<file path="src/rtl/chunk_xfer_ctrl_if.sv">
// Bus bundle between chunk_xfer_ctrl and its neighbours: the inbound DDR
// stream, the BRAM write/read port and the outbound DDR stream.
interface chunk_xfer_ctrl_if #(
    parameter int ADDR_W = 12,
    parameter int DATA_W = 32
);
    logic [DATA_W-1:0] s_data;
    logic              s_valid;
    logic              s_ready;
    logic [DATA_W-1:0] bram_wdata;
    logic [ADDR_W-1:0] DDR_addr;
    logic              wen;
    logic [DATA_W-1:0] bram_rdata;
    logic [DATA_W-1:0] m_data;
    logic              m_valid;
    logic              m_ready;

    // Environment side: inbound words, BRAM read data, outbound backpressure.
    modport master (
        output s_data, s_valid, bram_rdata, m_ready,
        input  s_ready, bram_wdata, DDR_addr, wen, m_data, m_valid
    );

    // Controller side.
    modport slave (
        input  s_data, s_valid, bram_rdata, m_ready,
        output s_ready, bram_wdata, DDR_addr, wen, m_data, m_valid
    );
endinterface

</file>
<file path="src/rtl/chunk_xfer_ctrl.sv">
// Chunk transfer controller: streams one chunk of DDR words into BRAM, hands
// the BRAM to the LBM engine, then streams the result back out through a
// 2-entry FIFO that absorbs the BRAM's one-cycle read latency.
module chunk_xfer_ctrl #(
    parameter int ADDR_W      = 12,
    parameter int DATA_W      = 32,
    parameter int CHUNK_WORDS = 4096
) (
    input  logic             clk,
    input  logic             rst,
    input  logic             start,
    input  logic             lbm_done,
    output logic             chunk_transfer_ready,
    output logic             chunk_compute_ready,
    output logic             busy,
    output logic [15:0]      chunks_done,
    chunk_xfer_ctrl_if.slave bus
);
    // One extra bit so the read counter can reach CHUNK_WORDS == 2**ADDR_W.
    localparam int               CNT_W    = ADDR_W + 1;
    localparam logic [CNT_W-1:0] LAST_IDX = CNT_W'(CHUNK_WORDS - 1);
    localparam logic [CNT_W-1:0] FULL_CNT = CNT_W'(CHUNK_WORDS);

    typedef enum logic [1:0] {
        IDLE    = 2'd0,
        LOAD    = 2'd1,
        COMPUTE = 2'd2,
        DRAIN   = 2'd3
    } state_t;

    state_t            state_q, state_d;
    logic [CNT_W-1:0]  cnt_q, cnt_d;          // write index in LOAD, read index in DRAIN
    logic [CNT_W-1:0]  pop_cnt_q, pop_cnt_d;  // words handed out in DRAIN
    logic              inflight_q, inflight_d;
    logic [DATA_W-1:0] fifo_q [2];
    logic [DATA_W-1:0] fifo_d [2];
    logic              wr_ptr_q, wr_ptr_d;
    logic              rd_ptr_q, rd_ptr_d;
    logic [1:0]        occ_q, occ_d;
    logic [15:0]       chunks_done_q, chunks_done_d;

    logic              xfer_s;
    logic              issue_s;
    logic              push_s;
    logic              pop_s;
    logic [2:0]        pending_s;

    // Next-state, counters, FIFO bookkeeping and all bus outputs.
    always_comb begin
        state_d              = state_q;
        cnt_d                = cnt_q;
        pop_cnt_d            = pop_cnt_q;
        chunks_done_d        = chunks_done_q;
        wr_ptr_d             = wr_ptr_q;
        rd_ptr_d             = rd_ptr_q;
        occ_d                = occ_q;
        fifo_d[0]            = fifo_q[0];
        fifo_d[1]            = fifo_q[1];
        xfer_s               = 1'b0;
        issue_s              = 1'b0;
        bus.s_ready          = 1'b0;
        bus.wen              = 1'b0;
        bus.bram_wdata       = '0;
        bus.DDR_addr         = '0;
        chunk_transfer_ready = 1'b0;
        chunk_compute_ready  = 1'b0;

        // A read issued last cycle always lands in the FIFO this cycle.
        push_s      = inflight_q;
        bus.m_valid = (state_q == DRAIN) && (occ_q != 2'd0);
        bus.m_data  = fifo_q[rd_ptr_q];
        pop_s       = bus.m_valid && bus.m_ready;
        pending_s   = {1'b0, occ_q} + {2'b00, inflight_q};

        case (state_q)
            IDLE: begin
                if (start) begin
                    state_d = LOAD;
                    cnt_d   = '0;
                end else begin
                    state_d = IDLE;
                end
            end

            LOAD: begin
                bus.s_ready          = 1'b1;
                chunk_transfer_ready = 1'b1;
                bus.DDR_addr         = cnt_q[ADDR_W-1:0];
                bus.bram_wdata       = bus.s_data;
                xfer_s               = bus.s_valid;
                bus.wen              = xfer_s;
                if (xfer_s) begin
                    if (cnt_q == LAST_IDX) begin
                        cnt_d   = '0;
                        state_d = COMPUTE;
                    end else begin
                        cnt_d = cnt_q + CNT_W'(1);
                    end
                end else begin
                    cnt_d = cnt_q;
                end
            end

            COMPUTE: begin
                chunk_compute_ready = 1'b1;
                if (lbm_done) begin
                    state_d   = DRAIN;
                    cnt_d     = '0;
                    pop_cnt_d = '0;
                end else begin
                    state_d = COMPUTE;
                end
            end

            DRAIN: begin
                chunk_transfer_ready = 1'b1;
                bus.DDR_addr         = cnt_q[ADDR_W-1:0];
                // Never have more words owed to the FIFO than it can hold.
                issue_s = (cnt_q < FULL_CNT) && (pending_s < 3'd2);
                if (issue_s) begin
                    cnt_d = cnt_q + CNT_W'(1);
                end else begin
                    cnt_d = cnt_q;
                end
                if (pop_s) begin
                    if (pop_cnt_q == LAST_IDX) begin
                        state_d       = IDLE;
                        cnt_d         = '0;
                        pop_cnt_d     = '0;
                        chunks_done_d = chunks_done_q + 16'd1;
                    end else begin
                        pop_cnt_d = pop_cnt_q + CNT_W'(1);
                    end
                end else begin
                    pop_cnt_d = pop_cnt_q;
                end
            end

            default: begin
                state_d = IDLE;
            end
        endcase

        inflight_d = issue_s;

        if (push_s) begin
            fifo_d[wr_ptr_q] = bus.bram_rdata;
            wr_ptr_d         = ~wr_ptr_q;
        end else begin
            wr_ptr_d = wr_ptr_q;
        end

        if (pop_s) begin
            rd_ptr_d = ~rd_ptr_q;
        end else begin
            rd_ptr_d = rd_ptr_q;
        end

        case ({push_s, pop_s})
            2'b10:   occ_d = occ_q + 2'd1;
            2'b01:   occ_d = occ_q - 2'd1;
            default: occ_d = occ_q;
        endcase
    end

    // State, counters and FIFO registers with synchronous reset.
    always_ff @(posedge clk) begin
        if (rst) begin
            state_q       <= IDLE;
            cnt_q         <= '0;
            pop_cnt_q     <= '0;
            inflight_q    <= 1'b0;
            fifo_q[0]     <= '0;
            fifo_q[1]     <= '0;
            wr_ptr_q      <= 1'b0;
            rd_ptr_q      <= 1'b0;
            occ_q         <= 2'd0;
            chunks_done_q <= 16'd0;
        end else begin
            state_q       <= state_d;
            cnt_q         <= cnt_d;
            pop_cnt_q     <= pop_cnt_d;
            inflight_q    <= inflight_d;
            fifo_q[0]     <= fifo_d[0];
            fifo_q[1]     <= fifo_d[1];
            wr_ptr_q      <= wr_ptr_d;
            rd_ptr_q      <= rd_ptr_d;
            occ_q         <= occ_d;
            chunks_done_q <= chunks_done_d;
        end
    end

    assign busy        = (state_q != IDLE);
    assign chunks_done = chunks_done_q;

endmodule

</file>
<file path="src/flat_wrapper.sv">
// flat-port wrapper written by rule: the top's interface ports become plain ports
module chunk_xfer_ctrl_flat 
#(
    parameter int ADDR_W      = 12,
    parameter int DATA_W      = 32,
    parameter int CHUNK_WORDS = 4096
)
  (clk, rst, start, lbm_done, chunk_transfer_ready, chunk_compute_ready, busy, chunks_done, bus_s_data, bus_s_valid, bus_bram_rdata, bus_m_ready, bus_s_ready, bus_bram_wdata, bus_DDR_addr, bus_wen, bus_m_data, bus_m_valid);
  chunk_xfer_ctrl_if #(.ADDR_W(ADDR_W), .DATA_W(DATA_W)) bus_i ();
  input  logic clk;
  input  logic rst;
  input  logic start;
  input  logic lbm_done;
  output logic chunk_transfer_ready;
  output logic chunk_compute_ready;
  output logic busy;
  output logic [15:0] chunks_done;
  input wire logic [$bits(bus_i.s_data)-1:0] bus_s_data;
  input wire logic [$bits(bus_i.s_valid)-1:0] bus_s_valid;
  input wire logic [$bits(bus_i.bram_rdata)-1:0] bus_bram_rdata;
  input wire logic [$bits(bus_i.m_ready)-1:0] bus_m_ready;
  output wire logic [$bits(bus_i.s_ready)-1:0] bus_s_ready;
  output wire logic [$bits(bus_i.bram_wdata)-1:0] bus_bram_wdata;
  output wire logic [$bits(bus_i.DDR_addr)-1:0] bus_DDR_addr;
  output wire logic [$bits(bus_i.wen)-1:0] bus_wen;
  output wire logic [$bits(bus_i.m_data)-1:0] bus_m_data;
  output wire logic [$bits(bus_i.m_valid)-1:0] bus_m_valid;
  assign bus_i.s_data = bus_s_data;
  assign bus_i.s_valid = bus_s_valid;
  assign bus_i.bram_rdata = bus_bram_rdata;
  assign bus_i.m_ready = bus_m_ready;
  assign bus_s_ready = bus_i.s_ready;
  assign bus_bram_wdata = bus_i.bram_wdata;
  assign bus_DDR_addr = bus_i.DDR_addr;
  assign bus_wen = bus_i.wen;
  assign bus_m_data = bus_i.m_data;
  assign bus_m_valid = bus_i.m_valid;
  chunk_xfer_ctrl #(.ADDR_W(ADDR_W), .DATA_W(DATA_W), .CHUNK_WORDS(CHUNK_WORDS)) u_core (.clk(clk), .rst(rst), .start(start), .lbm_done(lbm_done), .chunk_transfer_ready(chunk_transfer_ready), .chunk_compute_ready(chunk_compute_ready), .busy(busy), .chunks_done(chunks_done), .bus(bus_i));
endmodule
</file>
<file path="config.mk">
export PLATFORM = ihp-sg13g2
export DESIGN_NAME = chunk_xfer_ctrl_flat
export DESIGN_NICKNAME = d
export VERILOG_FILES = /design/src/rtl/chunk_xfer_ctrl_if.sv /design/src/rtl/chunk_xfer_ctrl.sv /design/src/flat_wrapper.sv
export SDC_FILE = /design/constraint.sdc
export NUM_CORES = 1
export LEC_CHECK = 0
export BUFFER_PORTS_ARGS = -buffer_cell sg13g2_buf_2
export CAP_MARGIN = 20
export CORE_MARGIN = 20
export CORE_UTILIZATION = 36
export DETAILED_ROUTE_END_ITERATION = 6
export REMOVE_ABC_BUFFERS = 1
export SYNTH_ARGS = -nofsm -noshare
export SYNTH_HDL_FRONTEND = slang
export SYNTH_SLANG_ARGS = --single-unit
</file>
<file path="constraint.sdc">
create_clock -name clk -period 2.8 [get_ports clk]
set_clock_uncertainty 0.05 [all_clocks]
set_input_delay 0.56 -clock clk [delete_from_list [all_inputs] [get_ports clk]]
set_output_delay 0.56 -clock clk [all_outputs]
set_load 0.01 [all_outputs]
</file>
# Word level (Yosys, flattened, before mapping)
# Memory sizes are Yosys's and may differ from the RTL's. A register that Yosys moved wholly into a read port is not among the register bits.
# Cells that the tools add are included.
[totals]
ff_bits = 49
mem_bits_rw = 64
in_bits = 70
output_inout_bits = 98
word_cells = 89
mem_count = 1
[memory_table]
columns = ["memory", "depth", "width", "read_ports", "rd_clocked_by_memory_dff", "wr", "line_no", "source"]
rows = [
  ["u_core.fifo_q", 2, 32, 3, 1, 2, "chunk_xfer_ctrl.sv:35", "logic [DATA_W-1:0] fifo_q [2];"],
]
[op_classes]
addsub = 6
n_lt_le_gt_ge = 4
n_eq_ne = 13
muxes = 36
n_bitwise = 6
reduce_logical = 15
[op_table]
columns = ["operator", "n"]
rows = [
  ["$mux W32", 4],
  ["$mux W13", 9],
  ["$bwmux W64", 1],
  ["$mux W64", 1],
  ["$pmux W13 S4", 1],
  ["$demux W32 S1", 1],
  ["$add A13 B1 Y13 const B", 2],
  ["$eq A13 B12 Y1 const B", 2],
  ["$pmux W13 S2", 1],
  ["$add A16 B1 Y16 const B", 1],
  ["$lt A13 B13 Y1 const B", 1],
  ["$mux W12", 1],
  ["$mux W1", 11],
  ["$reduce_and A3 Y1", 3],
  ["$mux W2", 4],
  ["$ne A2 B2 Y1 const B", 4],
  ["$pmux W2 S4", 1],
  ["$reduce_bool A2 Y1", 4],
  ["$eq A2 B2 Y1 const B", 3],
  ["$eq A2 B1 Y1 const B", 2],
  ["$logic_and A1 B1 Y1", 4],
  ["$ne A2 B1 Y1 const B", 2],
  ["$pmux W2 S2", 1],
  ["$reduce_and A4 Y1", 1],
  ["11 further kinds", 15],
]

# Depth between registers and ports, before layout
# Gate-level depths: netlist of run 1.
[depth]
depth_word = 8
mapped_depth = 10
depth_no_buf = 5

# Least setup slack after synthesis of run 1
# OpenSTA, ideal clock, no wires.
[synth_timing]
kind = "input -> register"
from = "in bus_m_ready"
to = "reg u_core.chunks_done_q[15], in the netlist u_core.chunks_done[15]"
setup_ns = 0.122
arrival_ns = 1.419
required_time_ns = 2.628
setup_slack_ns = 1.210
path_stages = 6
path_buffers = 1
cell_sequence = "inv_1 -> nor4_2 -> nand3_1 -> buf_2 -> nor4_2 -> mux2_1"
[synth_via]
elab_chain_len = 2
[synth_rtl]
columns = ["item", "line_no", "source"]
rows = [
  ["from (decl)", "flat_wrapper.sv:21", "input wire logic [$bits(bus_i.m_ready)-1:0] bus_m_ready;"],
  ["$logic_and A1 B1 Y1", "chunk_xfer_ctrl.sv:72", "pop_s = bus.m_valid && bus.m_ready;"],
  ["$reduce_and A3 Y1 (no source line)", "--", ""],
  ["to (signal assigned)", "chunk_xfer_ctrl.sv:189", "chunks_done_q <= chunks_done_d;"],
  ["to (decl)", "chunk_xfer_ctrl.sv:40", "logic [15:0] chunks_done_q, chunks_done_d;"],
]
# Every way passes these cells.
# A chain may end at the register's enable or synchronous reset.

# Worst setup path in the final report of run 1
[layout_timing]
from = "reg u_core.state_q[0]"
to = "out bus_bram_wdata[18]"
[layout_via]
elab_chain_len = 2
[layout_rtl]
columns = ["item", "line_no", "source"]
rows = [
  ["from (decl)", "chunk_xfer_ctrl.sv:31", "state_t state_q, state_d;"],
  ["from (signal assigned)", "chunk_xfer_ctrl.sv:180", "state_q <= state_d;"],
  ["$eq A2 B1 Y1", "chunk_xfer_ctrl.sv:75", "case (state_q)"],
  ["$mux W32", "chunk_xfer_ctrl.sv:75", ""],
  ["to (decl)", "flat_wrapper.sv:23", "output wire logic [$bits(bus_i.bram_wdata)-1:0] bus_bram_wdata;"],
]
# Every way passes these cells.

==> results of run 1 <==
kinds of logic (layout without fill, tap and decap cells):
group | Yosys count | after routing | synth area share
DFF | 114 | 114 | 0.500
AOI/OAI and AO/OA | 126 | 126 | 0.104
and+or+nand+nor | 346 | 346 | 0.267
xor gates and xnor gates | 11 | 11 | 0.0143
buffers and inverters | 75 | 302 | 0.0499
other | 1 | 114 | 0.000650
muxes | 39 | 39 | 0.0634
synth_stat cells, types with 4 or more instances:
library cell	n
and2_1	48
dfrbpq_1	114
nor3_1	10
nand3_1	32
xor2_1	6
a21oi_1	90
buf_1	49
nor2_1	44
nand3b_1	6
and4_1	4
o21ai_1	32
nand2_1	145
nand4_1	23
mux2_1	39
or3_1	7
or2_1	6
nor2b_1	6
inv_1	15
xnor2_1	5
buf_2	9
area by class of cell:
cell class / count / share of cell area
timing repair buffer: 224 / 0.129
multi-input combinational: 522 / 0.334
clock inverter: 14 / 0.00507
sequential: 114 / 0.372
clock buffer: 49 / 0.100
tie: 114 / 0.0551
inverter: 15 / 0.00544
worst max-delay path, stage by stage (launching register included):
cell and delay (ns):
dfrbpq_1 0.24, inv_1 0.13, nor2_1 0.27, buf_1 0.19
buf_1 0.16, and2_1 0.12, buf_2 0.09
stage by stage:
stage          instance area (µm²)  power, mW  utilization  cells  hold WS [ns]
2_1_floorplan                11500       2.28            -    765         0.200
3_3_place_gp                 13400       2.36        0.450    989         0.218
3_5_place_dp                 13400       2.36        0.450    989         0.224
4_1_cts                      15000       4.74        0.503   1052         0.231
5_1_grt                      15000       4.85        0.503   1052         0.257
6_report                     15000       4.72        0.503   1052         0.232
report_power, final:
| part | total (mW) | internal (mW) | switching, mW |
|---|---|---|---|
| Combinational | 0.137 | 0.0554 | 0.0816 |
| Clock | 2.37 | 1.70 | 0.666 |
| Sequential | 2.21 | 2.21 | 0.00149 |
registers in the layout, indices dropped and copies added (netlist names), named ones only:
| name | flops |
|---|---|
| u_core.occ_q | 2 |
| u_core.wr_ptr_q | 1 |
| u_core.state_q | 2 |
| u_core.pop_cnt_q | 13 |
| u_core.fifo_q | 64 |
| u_core.rd_ptr_q | 1 |
| u_core.inflight_q | 1 |
| u_core.chunks_done | 16 |
| u_core.cnt_q | 13 |
worst max-delay path by stage:
| stage | start | to |
|---|---|---|
| 2_1_floorplan | u_core.state_q[0]$_SDFFE_PP0P_ | bus_bram_wdata[0] |
| 3_3_place_gp | bus_s_valid | u_core.cnt_q[8]$_SDFFE_PP0P_ |
| 3_5_place_dp | bus_s_valid | u_core.cnt_q[6]$_SDFFE_PP0P_ |
| 4_1_cts | u_core.state_q[0]$_SDFFE_PP0P_ | bus_bram_wdata[18] |
| 5_1_grt | u_core.state_q[0]$_SDFFE_PP0P_ | bus_bram_wdata[4] |
| 6_report | u_core.state_q[0]$_SDFFE_PP0P_ | bus_bram_wdata[18] |
per-layer routing:
metal   global-route usage  vias to the layer above  part of all wire  wire length, µm
Metal3               0.124                       42              0.48            11900
Metal2               0.165                     2465              0.51            12800
Metal1                   -                     3050                 -                -
Metal5                   0                        -                 0                0
Metal4                   0                        0            0.0099              246
==> run summary, run 1 <==
Outcome: complete, but fails checks
Failing checks: max-fanout violations
Pwr dens: 314 mW/mm²
Post-CTS sizing: 0
Share of cells above drive strength 1: 0.214
Most used DFF post-synth: dfrbpq_1
Dpl hpwl: 19600 µm
Synth unique cells: 31
Clk Latency, worst-skew pair: 0.36 ns
Multi-input logic area: 0.00501 mm²
Port Buffers: 167
Leading cell type in the layout, fill and taps excluded: buf_2
Max-fanout violation count: 1
Hold Startpoint: u_core.pop_cnt_q[12]$_SDFFE_PP0P_
Hold-fix buffers, CTS: 0
CP Launch Type: flip-flop
Slew HR: 0.835
Flops & latches, synth: 114
Vias in the first global route: 5890
Longest Clk Path Bufs: 3
Leakage power: 1010 nW
Arr. time, crit path: 1.57 ns
Die H: 216 µm
TritonCTS clock tree: done
Peak Freq: 459 MHz
# rows: 45
Max VDD drop: 3.61 mV
Total wire length: 24900 µm
Final number of setup-violating endpoints: 0
Core area: 0.0299 mm²
Overall die area: 0.0467 mm²
YS warnings: 1
Register area: 0.00558 mm²
RSZ-0062 raised after global routing: no
Seq/Total Area, Yosys: 0.500
Via count: 5557
1st-iter DRT viols: 151
Clock sinks: 114
Cell Area, Synth: 0.0112 mm²
Crit share post-route: 0.778
Pre-Repair DR Iteration Count: 4
Post-route antenna net violation count: 0
DR vias/cell: 5.28
# diodes: 0
Yosys top cell area share: 0.500
Critical path capture point type: output pin
Crit Path Category: reg -> out
Largest net degree at the start of global routing: 17
Hold violation total from the final report: 0
First-pass GRT wire length: 39100 µm
IO Count: 168
WL/cell: 23.7 µm
Initial antenna violation count: 0
Gpl congestion: 0.595
Root buf cell: buf_8
Avg Inst Size Synth: 15.7 µm²
Worst Hold Class: reg -> reg
Tap cells: 0
Fin nets: 1110
H-tree Lvls: 5
Mapped Cells: 712
R2r setup slk: 0.93 ns
Residual DRC: 0
Max Cap Viol: 0
Register clock-pin slew on the reported worst setup and hold paths: 0.02 ns
Worst Hold Depth: 2
Postcts setup bufs: 0
Fin crit period: 2.18 ns
Global Route Usage Sum: 0.0713
WHS Endpoint: u_core.pop_cnt_q[12]$_SDFFE_PP0P_
Chip Width: 216 µm
Pre-CTS WS: 0.863 ns
Synth-to-layout area growth: 34.5%
Worst r2r dst: u_core.cnt_q[8]$_SDFFE_PP0P_
Worst reg2reg startpoint: u_core.state_q[0]$_SDFFE_PP0P_
Initial cell density of the core: 0.374
Gr ovfl total: 0
Sum Neg Setup Slack: 0 ns
Count of pins over their slew limit: 0
Filler cell count: 1740
Largest cells by area after synthesis: dfrbpq_1, nand2_1, a21oi_1
Commonest non-fill, non-tap cells in the layout: buf_2, nand2_1, dfrbpq_1, tiehi, a21oi_1
Inserted Clock Buffers: 49
Worst slew pin tran: 0.415 ns
Req. time, crit path: 2.19 ns
Cell taking the most area after synthesis: dfrbpq_1
Reg2Reg Depth: 7
Worst Path Max Fanout: 8
Worst setup margin: 0.622 ns
Power figures use the tool's default switching activity.
==> inputs of run 2 (changes only) <==
==> constraint.sdc (replaced) <==
create_clock -name clk -period 1.79 [get_ports clk]
set_clock_uncertainty 0.05 [all_clocks]
set_input_delay 0.358 -clock clk [delete_from_list [all_inputs] [get_ports clk]]
set_output_delay 0.358 -clock clk [all_outputs]
set_load 0.01 [all_outputs]
==> run 2 against run 1 <==
Worst hold slack lost 0.12 ns. Wire length decreased by 0.17%. The run still ends with max-fanout violations unresolved. Setup slack worse by 0.51 ns. Highest routed layer unchanged. Clock-buffer cell count stayed put. Power grew 56%. Clock power up 56%. Flip-flop and latch count did not move. Critical path type unchanged. Global-route usage barely moved. Sequential power increased by 57%. Non-clock buffer count is 18 higher.
==> run summary, run 2 (synthesized netlist as in run 1, its figures left out) <==
Post-Place Cell Area: 0.0136 mm² (+1.2%)
Fin cells: 1070 (+1.7%)
Port Buffers: 167 (unchanged)
Gr ovfl total: 0 (unchanged)
Root buf cell: buf_8
Filler cell count: 1735 (-0.29%)
IO Count: 168 (unchanged)
Failing checks: max-fanout violations
TritonCTS clock tree: done
Residual DRC: 0 (unchanged)
Register clock-pin slew on the reported worst setup and hold paths: 0.02 ns (about the same)
DR vias/cell: 5.31 (+0.48%)
Synth-to-layout area growth: 36.2%
1st-iter DRT viols: 219 (+45%)
CP Launch Type: flip-flop
WL/cell: 23.2 µm (-1.9%)
Gpl congestion: 0.592 (-0.60%)
Req. time, crit path: 1.38 ns (-0.81 ns)
Outcome: complete, but fails checks
Initial antenna violation count: 0 (unchanged)
Final number of setup-violating endpoints: 0 (unchanged)
Count of pins over their slew limit: 0 (unchanged)
Max reg flops: 64 (unchanged)
Max-fanout violation count: 1 (unchanged)
Fin nets: 1128 (+1.6%)
Peak Freq: 596 MHz
First-pass GRT wire length: 39100 µm (about the same)
Initial cell density of the core: 0.374 (unchanged)
Reg2Reg Depth: 8 (+1)
Share of cells above drive strength 1: 0.219 (+0.00481)
Global Route Usage Sum: 0.0713 (about the same)
Fin crit period: 1.68 ns
Largest Register: u_core.fifo_q
Via count: 5679 (+2.2%)
RSZ-0062 raised after global routing: no
Worst setup margin: 0.112 ns (-0.510 ns)
Critical path capture point type: output pin
Max VDD drop: 8.97 mV (+150%)
Sum Neg Setup Slack: 0 ns (unchanged)
H-tree Lvls: 5 (unchanged)
Slew HR: 0.831 (-0.00385)
Pwr dens: 485 mW/mm² (+54%)
Chip Width: 216 µm (unchanged)
Die H: 216 µm (unchanged)
Vias in the first global route: 6015 (+2.1%)
Post-route antenna net violation count: 0 (unchanged)
Hold-fix buffers, CTS: 0 (unchanged)
# rows: 45 (unchanged)
Commonest non-fill, non-tap cells in the layout: buf_2, nand2_1, dfrbpq_1, tiehi, a21oi_1
Total wire length: 24900 µm (-0.17%)
Crit Path Category: reg -> out
Register area: 0.00558 mm² (unchanged)
Worst Hold Depth: 3 (+1)
Max Cap Viol: 0 (unchanged)
Clock sinks: 114 (unchanged)
Multi-input logic area: 0.00502 mm² (about the same)
Tap cells: 0 (unchanged)
Crit share post-route: 0.938
Leading cell type in the layout, fill and taps excluded: buf_2
# diodes: 0 (unchanged)
DP Cell Count: 1004 (+1.5%)
Leakage power: 1000 nW (-0.77%)
Design Area, Final: 0.0152 mm² (+1.3%)
Inserted Clock Buffers: 49 (unchanged)
Overall die area: 0.0467 mm² (unchanged)
Arr. time, crit path: 1.27 ns (-0.30 ns)
Hold violation total from the final report: 0 (unchanged)
Worst Path Max Fanout: 8 (unchanged)
Clk Latency, worst-skew pair: 0.37 ns (about the same)
Core area: 0.0299 mm² (unchanged)
Worst Hold Class: in -> reg
Pre-Repair DR Iteration Count: 4 (unchanged)
Longest Clk Path Bufs: 3 (unchanged)
Pre-CTS WS: 0.188 ns (-0.675 ns)
Dpl hpwl: 19800 µm (+1.2%)
Worst slew pin tran: 0.424 ns (+0.00966 ns)
Largest net degree at the start of global routing: 17 (unchanged)
run 2: changes by cell type in the layout (fill, tap and decap cells not counted), sizes merged:
| cell | delta |
|---|---|
| buf | +18 |
run 2: cell type report:
| cell class | instances | share of cell area |
|---|---|---|
| sequential | 114 | 0.367 |
| multi-input combinational | 522 | 0.330 |
| timing repair buffer | 242 | 0.139 |
| inverter | 15 | 0.00537 |
| clock inverter | 14 | 0.00501 |
| tie | 114 | 0.0544 |
| clock buffer | 49 | 0.0989 |
run 2: critical path: stages, from the launching register on:
cell,delay [ns]
dfrbpq_1,0.25
buf_1,0.26
buf_1,0.15
mux2_1,0.17
buf_2,0.09
run 2: path summary, 6_finish.rpt:
kind | start | endpoint | slack [ns]
worst min register to register | u_core.pop_cnt_q[12]$_SDFFE_PP0P_ | u_core.pop_cnt_q[12]$_SDFFE_PP0P_ | 0.22
worst max-delay path | flip-flop | bus_m_data[27] | 0.11
worst min-delay path | bus_bram_rdata[16] | u_core.fifo_q[1][16]$_SDFFE_PP0P_ | 0.11
worst max register to register | u_core.pop_cnt_q[2]$_SDFFE_PP0P_ | u_core.cnt_q[8]$_SDFFE_PP0P_ | 0.23
run 2: power breakdown:
| part | switching (mW) | internal (mW) |
|---|---|---|
| combinational | 0.128 | 0.0937 |
| clock | 1.03 | 2.67 |
| sequential | 0.00236 | 3.46 |
run 2: what timing repair did:
item	4_1_cts	5_1_grt
setup buffers	0	3
gates resized for setup	0	1
setup endpoints to repair	0	34
run 2: stage by stage:
stage	power [mW]	hold slack, ns	utilization
after floorplan	3.56	0.200	-
after global placement	3.70	0.214	0.455
after detailed placement	3.70	0.218	0.455
after CTS	7.42	0.0981	0.508
after global routing	7.59	0.0711	0.509
final	7.38	0.113	0.509
run 2: routing by layer:
metal | wire length [µm] | global-route usage | up-vias
Metal5 | 0 | 0 | -
Metal4 | 244 | 0 | 0
Metal3 | 11800 | 0.121 | 54
Metal2 | 12900 | 0.168 | 2540
Metal1 | - | - | 3085
==> inputs of run 3 (changes only) <==
--- a/config.mk
+++ b/config.mk
@@ -11,6 +11,7 @@
 export CORE_UTILIZATION = 36
 export DETAILED_ROUTE_END_ITERATION = 6
 export REMOVE_ABC_BUFFERS = 1
+export SETUP_SLACK_MARGIN = 0.5
 export SYNTH_ARGS = -nofsm -noshare
 export SYNTH_HDL_FRONTEND = slang
 export SYNTH_SLANG_ARGS = --single-unit
==> run 3 against run 2 <==
The run still ends with max-fanout violations unresolved. Critical path depth up 2. Clock-buffer cell count is the same. Flip-flop and latch count unchanged. Setup slack better by 0.17 ns. Power up 0.64%. Clock power about the same. Die area is the same. Non-clock buffer count increased by 71. Highest routed layer unchanged.
==> run summary, run 3 (synthesized netlist as in run 1, its figures left out) <==
Outcome: complete, but fails checks
Failing checks: max-fanout violations
H-tree Lvls: 5 (unchanged)
Worst Path Max Fanout: 5 (-3)
Chip Width: 216 µm (unchanged)
Clock sinks: 114 (unchanged)
Pre-Repair DR Iteration Count: 4 (unchanged)
Overall die area: 0.0467 mm² (unchanged)
Design Area, Final: 0.0164 mm² (+8.1%)
Hold-fix buffers, CTS: 0 (unchanged)
Initial antenna violation count: 0 (unchanged)
R2r setup slk: 0.35 ns (+0.12 ns)
First-pass GRT wire length: 40700 µm (+4.0%)
Largest Register: u_core.fifo_q
Fin nets: 1199 (+6.3%)
Worst r2r dst: u_core.chunks_done[10]$_SDFFE_PP0P_
IO Count: 168 (unchanged)
Count of pins over their slew limit: 0 (unchanged)
Dpl hpwl: 19800 µm (unchanged)
Pwr dens: 452 mW/mm² (-6.9%)
TritonCTS clock tree: done
Root buf cell: buf_8
Inserted Clock Buffers: 49 (unchanged)
Longest Clk Path Bufs: 3 (unchanged)
1st-iter DRT viols: 200 (-8.7%)
Worst reg2reg startpoint: u_core.state_q[0]$_SDFFE_PP0P_
Arr. time, crit path: 1.10 ns (-0.17 ns)
RSZ-0062 raised after global routing: yes
Post-Place Cell Area: 0.0136 mm² (unchanged)
Critical path capture point type: output pin
DR vias/cell: 5.27 (-0.64%)
P_int: 6.25 mW (+0.54%)
Residual DRC: 0 (unchanged)
Hold violation total from the final report: 0 (unchanged)
Filler cell count: 1641 (-5.4%)
Tap cells: 0 (unchanged)
Max Cap Viol: 0 (unchanged)
Gr ovfl total: 0 (unchanged)
Initial cell density of the core: 0.374 (unchanged)
Register clock-pin slew on the reported worst setup and hold paths: 0.02 ns (about the same)
Reg2Reg Depth: 11 (+3)
Comb power frac: 0.036 (+0.006)
Critical Path End: bus_m_valid
Final number of setup-violating endpoints: 0 (unchanged)
Via count: 6017 (+6.0%)
Net Switching: 1.18 mW (+1.2%)
Max-fanout violation count: 1 (unchanged)
Post-route antenna net violation count: 0 (unchanged)
Total wire length: 26400 µm (+6.2%)
Max reg flops: 64 (unchanged)
CP Launch Type: flip-flop
Port Buffers: 167 (unchanged)
Peak Freq: 664 MHz (+11%)
Max VDD drop: 7.71 mV (-14%)
Core area: 0.0299 mm² (unchanged)
Commonest non-fill, non-tap cells in the layout: buf_2, nand2_1, tiehi, dfrbpq_1, buf_1
Die H: 216 µm (unchanged)
Fin crit period: 1.51 ns (-0.173 ns)
Crit path from: u_core.state_q[0]$_SDFFE_PP0P_
Vias in the first global route: 6271 (+4.3%)
Crit Path Category: reg -> out
Req. time, crit path: 1.38 ns (about the same)
Gpl congestion: 0.592 (unchanged)
Net Sw Frac: 0.158 (+0.000822)
Crit share post-route: 0.841 (-0.0966)
Reg power frac: 0.466 (-0.003)
# diodes: 0 (unchanged)
Clock share of power: 0.499 (-0.002)
Worst slew pin tran: 0.303 ns (-0.121 ns)
Clk Latency, worst-skew pair: 0.37 ns (about the same)
Register area: 0.00561 mm² (+0.39%)
Global Route Usage Sum: 0.0741 (+0.00287)
Synth-to-layout area growth: 47.3%
Share of cells above drive strength 1: 0.279 (+0.0600)
Slew HR: 0.879 (+0.0484)
Sum Neg Setup Slack: 0 ns (unchanged)
WL/cell: 23.2 µm (-0.38%)
# rows: 45 (unchanged)
Multi-input logic area: 0.00511 mm² (+1.8%)
Largest net degree at the start of global routing: 17 (unchanged)
Worst Hold Class: in -> reg
Leakage power: 961 nW (-4.3%)
Leading cell type in the layout, fill and taps excluded: buf_2
Worst Hold Depth: 3 (unchanged)
[run 3: cell count changes in the layout (fill, tap and decap cells not counted), moves of 4 or more]
cell,delta
and2_2,+4
buf_4,+6
dfrbpq_2,+12
buf_1,+23
dfrbpq_1,-12
a21oi_2,+4
buf_16,+4
nor2_1,-4
buf_2,+15
nor2_2,+4
a21oi_1,-4
and2_1,-4
buf_8,+23
[run 3: how the worst min path moves through the flow]
| stage | startpoint | to | slack (ns) |
|---|---|---|---|
| 6_report | bus_bram_rdata[16] | u_core.fifo_q[1][16]$_SDFFE_PP0P_ | 0.11 |
| 5_1_grt | bus_bram_rdata[18] | u_core.fifo_q[1][18]$_SDFFE_PP0P_ | 0.07 |
| 4_1_cts | bus_bram_rdata[13] | u_core.fifo_q[1][13]$_SDFFE_PP0P_ | 0.1 |
| 3_5_place_dp | u_core.pop_cnt_q[12]$_SDFFE_PP0P_ | u_core.pop_cnt_q[12]$_SDFFE_PP0P_ | 0.22 |
| 3_3_place_gp | u_core.pop_cnt_q[12]$_SDFFE_PP0P_ | u_core.pop_cnt_q[12]$_SDFFE_PP0P_ | 0.21 |
| 2_1_floorplan | u_core.pop_cnt_q[12]$_SDFFE_PP0P_ | u_core.pop_cnt_q[12]$_SDFFE_PP0P_ | 0.20 |
[run 3: worst max-delay path, cell delays in order (launching register included)]
cell and delay (ns):
dfrbpq_2 0.20, buf_1 0.09, buf_8 0.08, nand2_2 0.09
buf_8 0.11, nor2_2 0.07, buf_2 0.10
[run 3: what timing repair did]
item,in CTS,in global routing
setup buffers,47,27
endpoints found under the setup margin,140,144
pin swaps,48,31
resized for setup,70,51
[run 3: final cells by class]
cell class | instances | area share
clock inverters | 14 | 0.00464
tie cells | 114 | 0.0503
inverters | 15 | 0.00508
repair buffers | 313 | 0.196
flip-flops and latches | 114 | 0.341
clock buffers | 49 | 0.0915
multi-input cells | 522 | 0.311
[run 3: power by group through the flow]
| stage | sequential, mW | combinational [mW] | clock, mW |
|---|---|---|---|
| after floorplan | 3.49 | 0.0719 | 0 |
| after global placement | 3.49 | 0.219 | 0 |
| after detailed placement | 3.49 | 0.219 | 0 |
| after CTS | 3.46 | 0.243 | 3.74 |
| after global routing | 3.46 | 0.290 | 3.89 |
| final | 3.46 | 0.264 | 3.70 |
[run 3: layer usage]
layer,global-route usage,wire (µm),vias up
Metal1,-,-,3229
Metal2,0.177,13900,2701
Metal3,0.124,12100,87
Metal4,0.00131,405,0
Metal5,0,0,-
[run 3: per-stage QoR]
stage | util | power, mW | hold slack, ns | instances | setup slack, ns
after floorplan | - | 3.56 | 0.200 | 765 | 0.0538
after global placement | 0.455 | 3.70 | 0.214 | 1004 | 0.243
after detailed placement | 0.455 | 3.70 | 0.218 | 1004 | 0.188
after CTS | 0.533 | 7.44 | 0.0981 | 1114 | 0.297
after global routing | 0.550 | 7.64 | 0.0711 | 1141 | 0.223
final | 0.550 | 7.43 | 0.110 | 1141 | 0.285
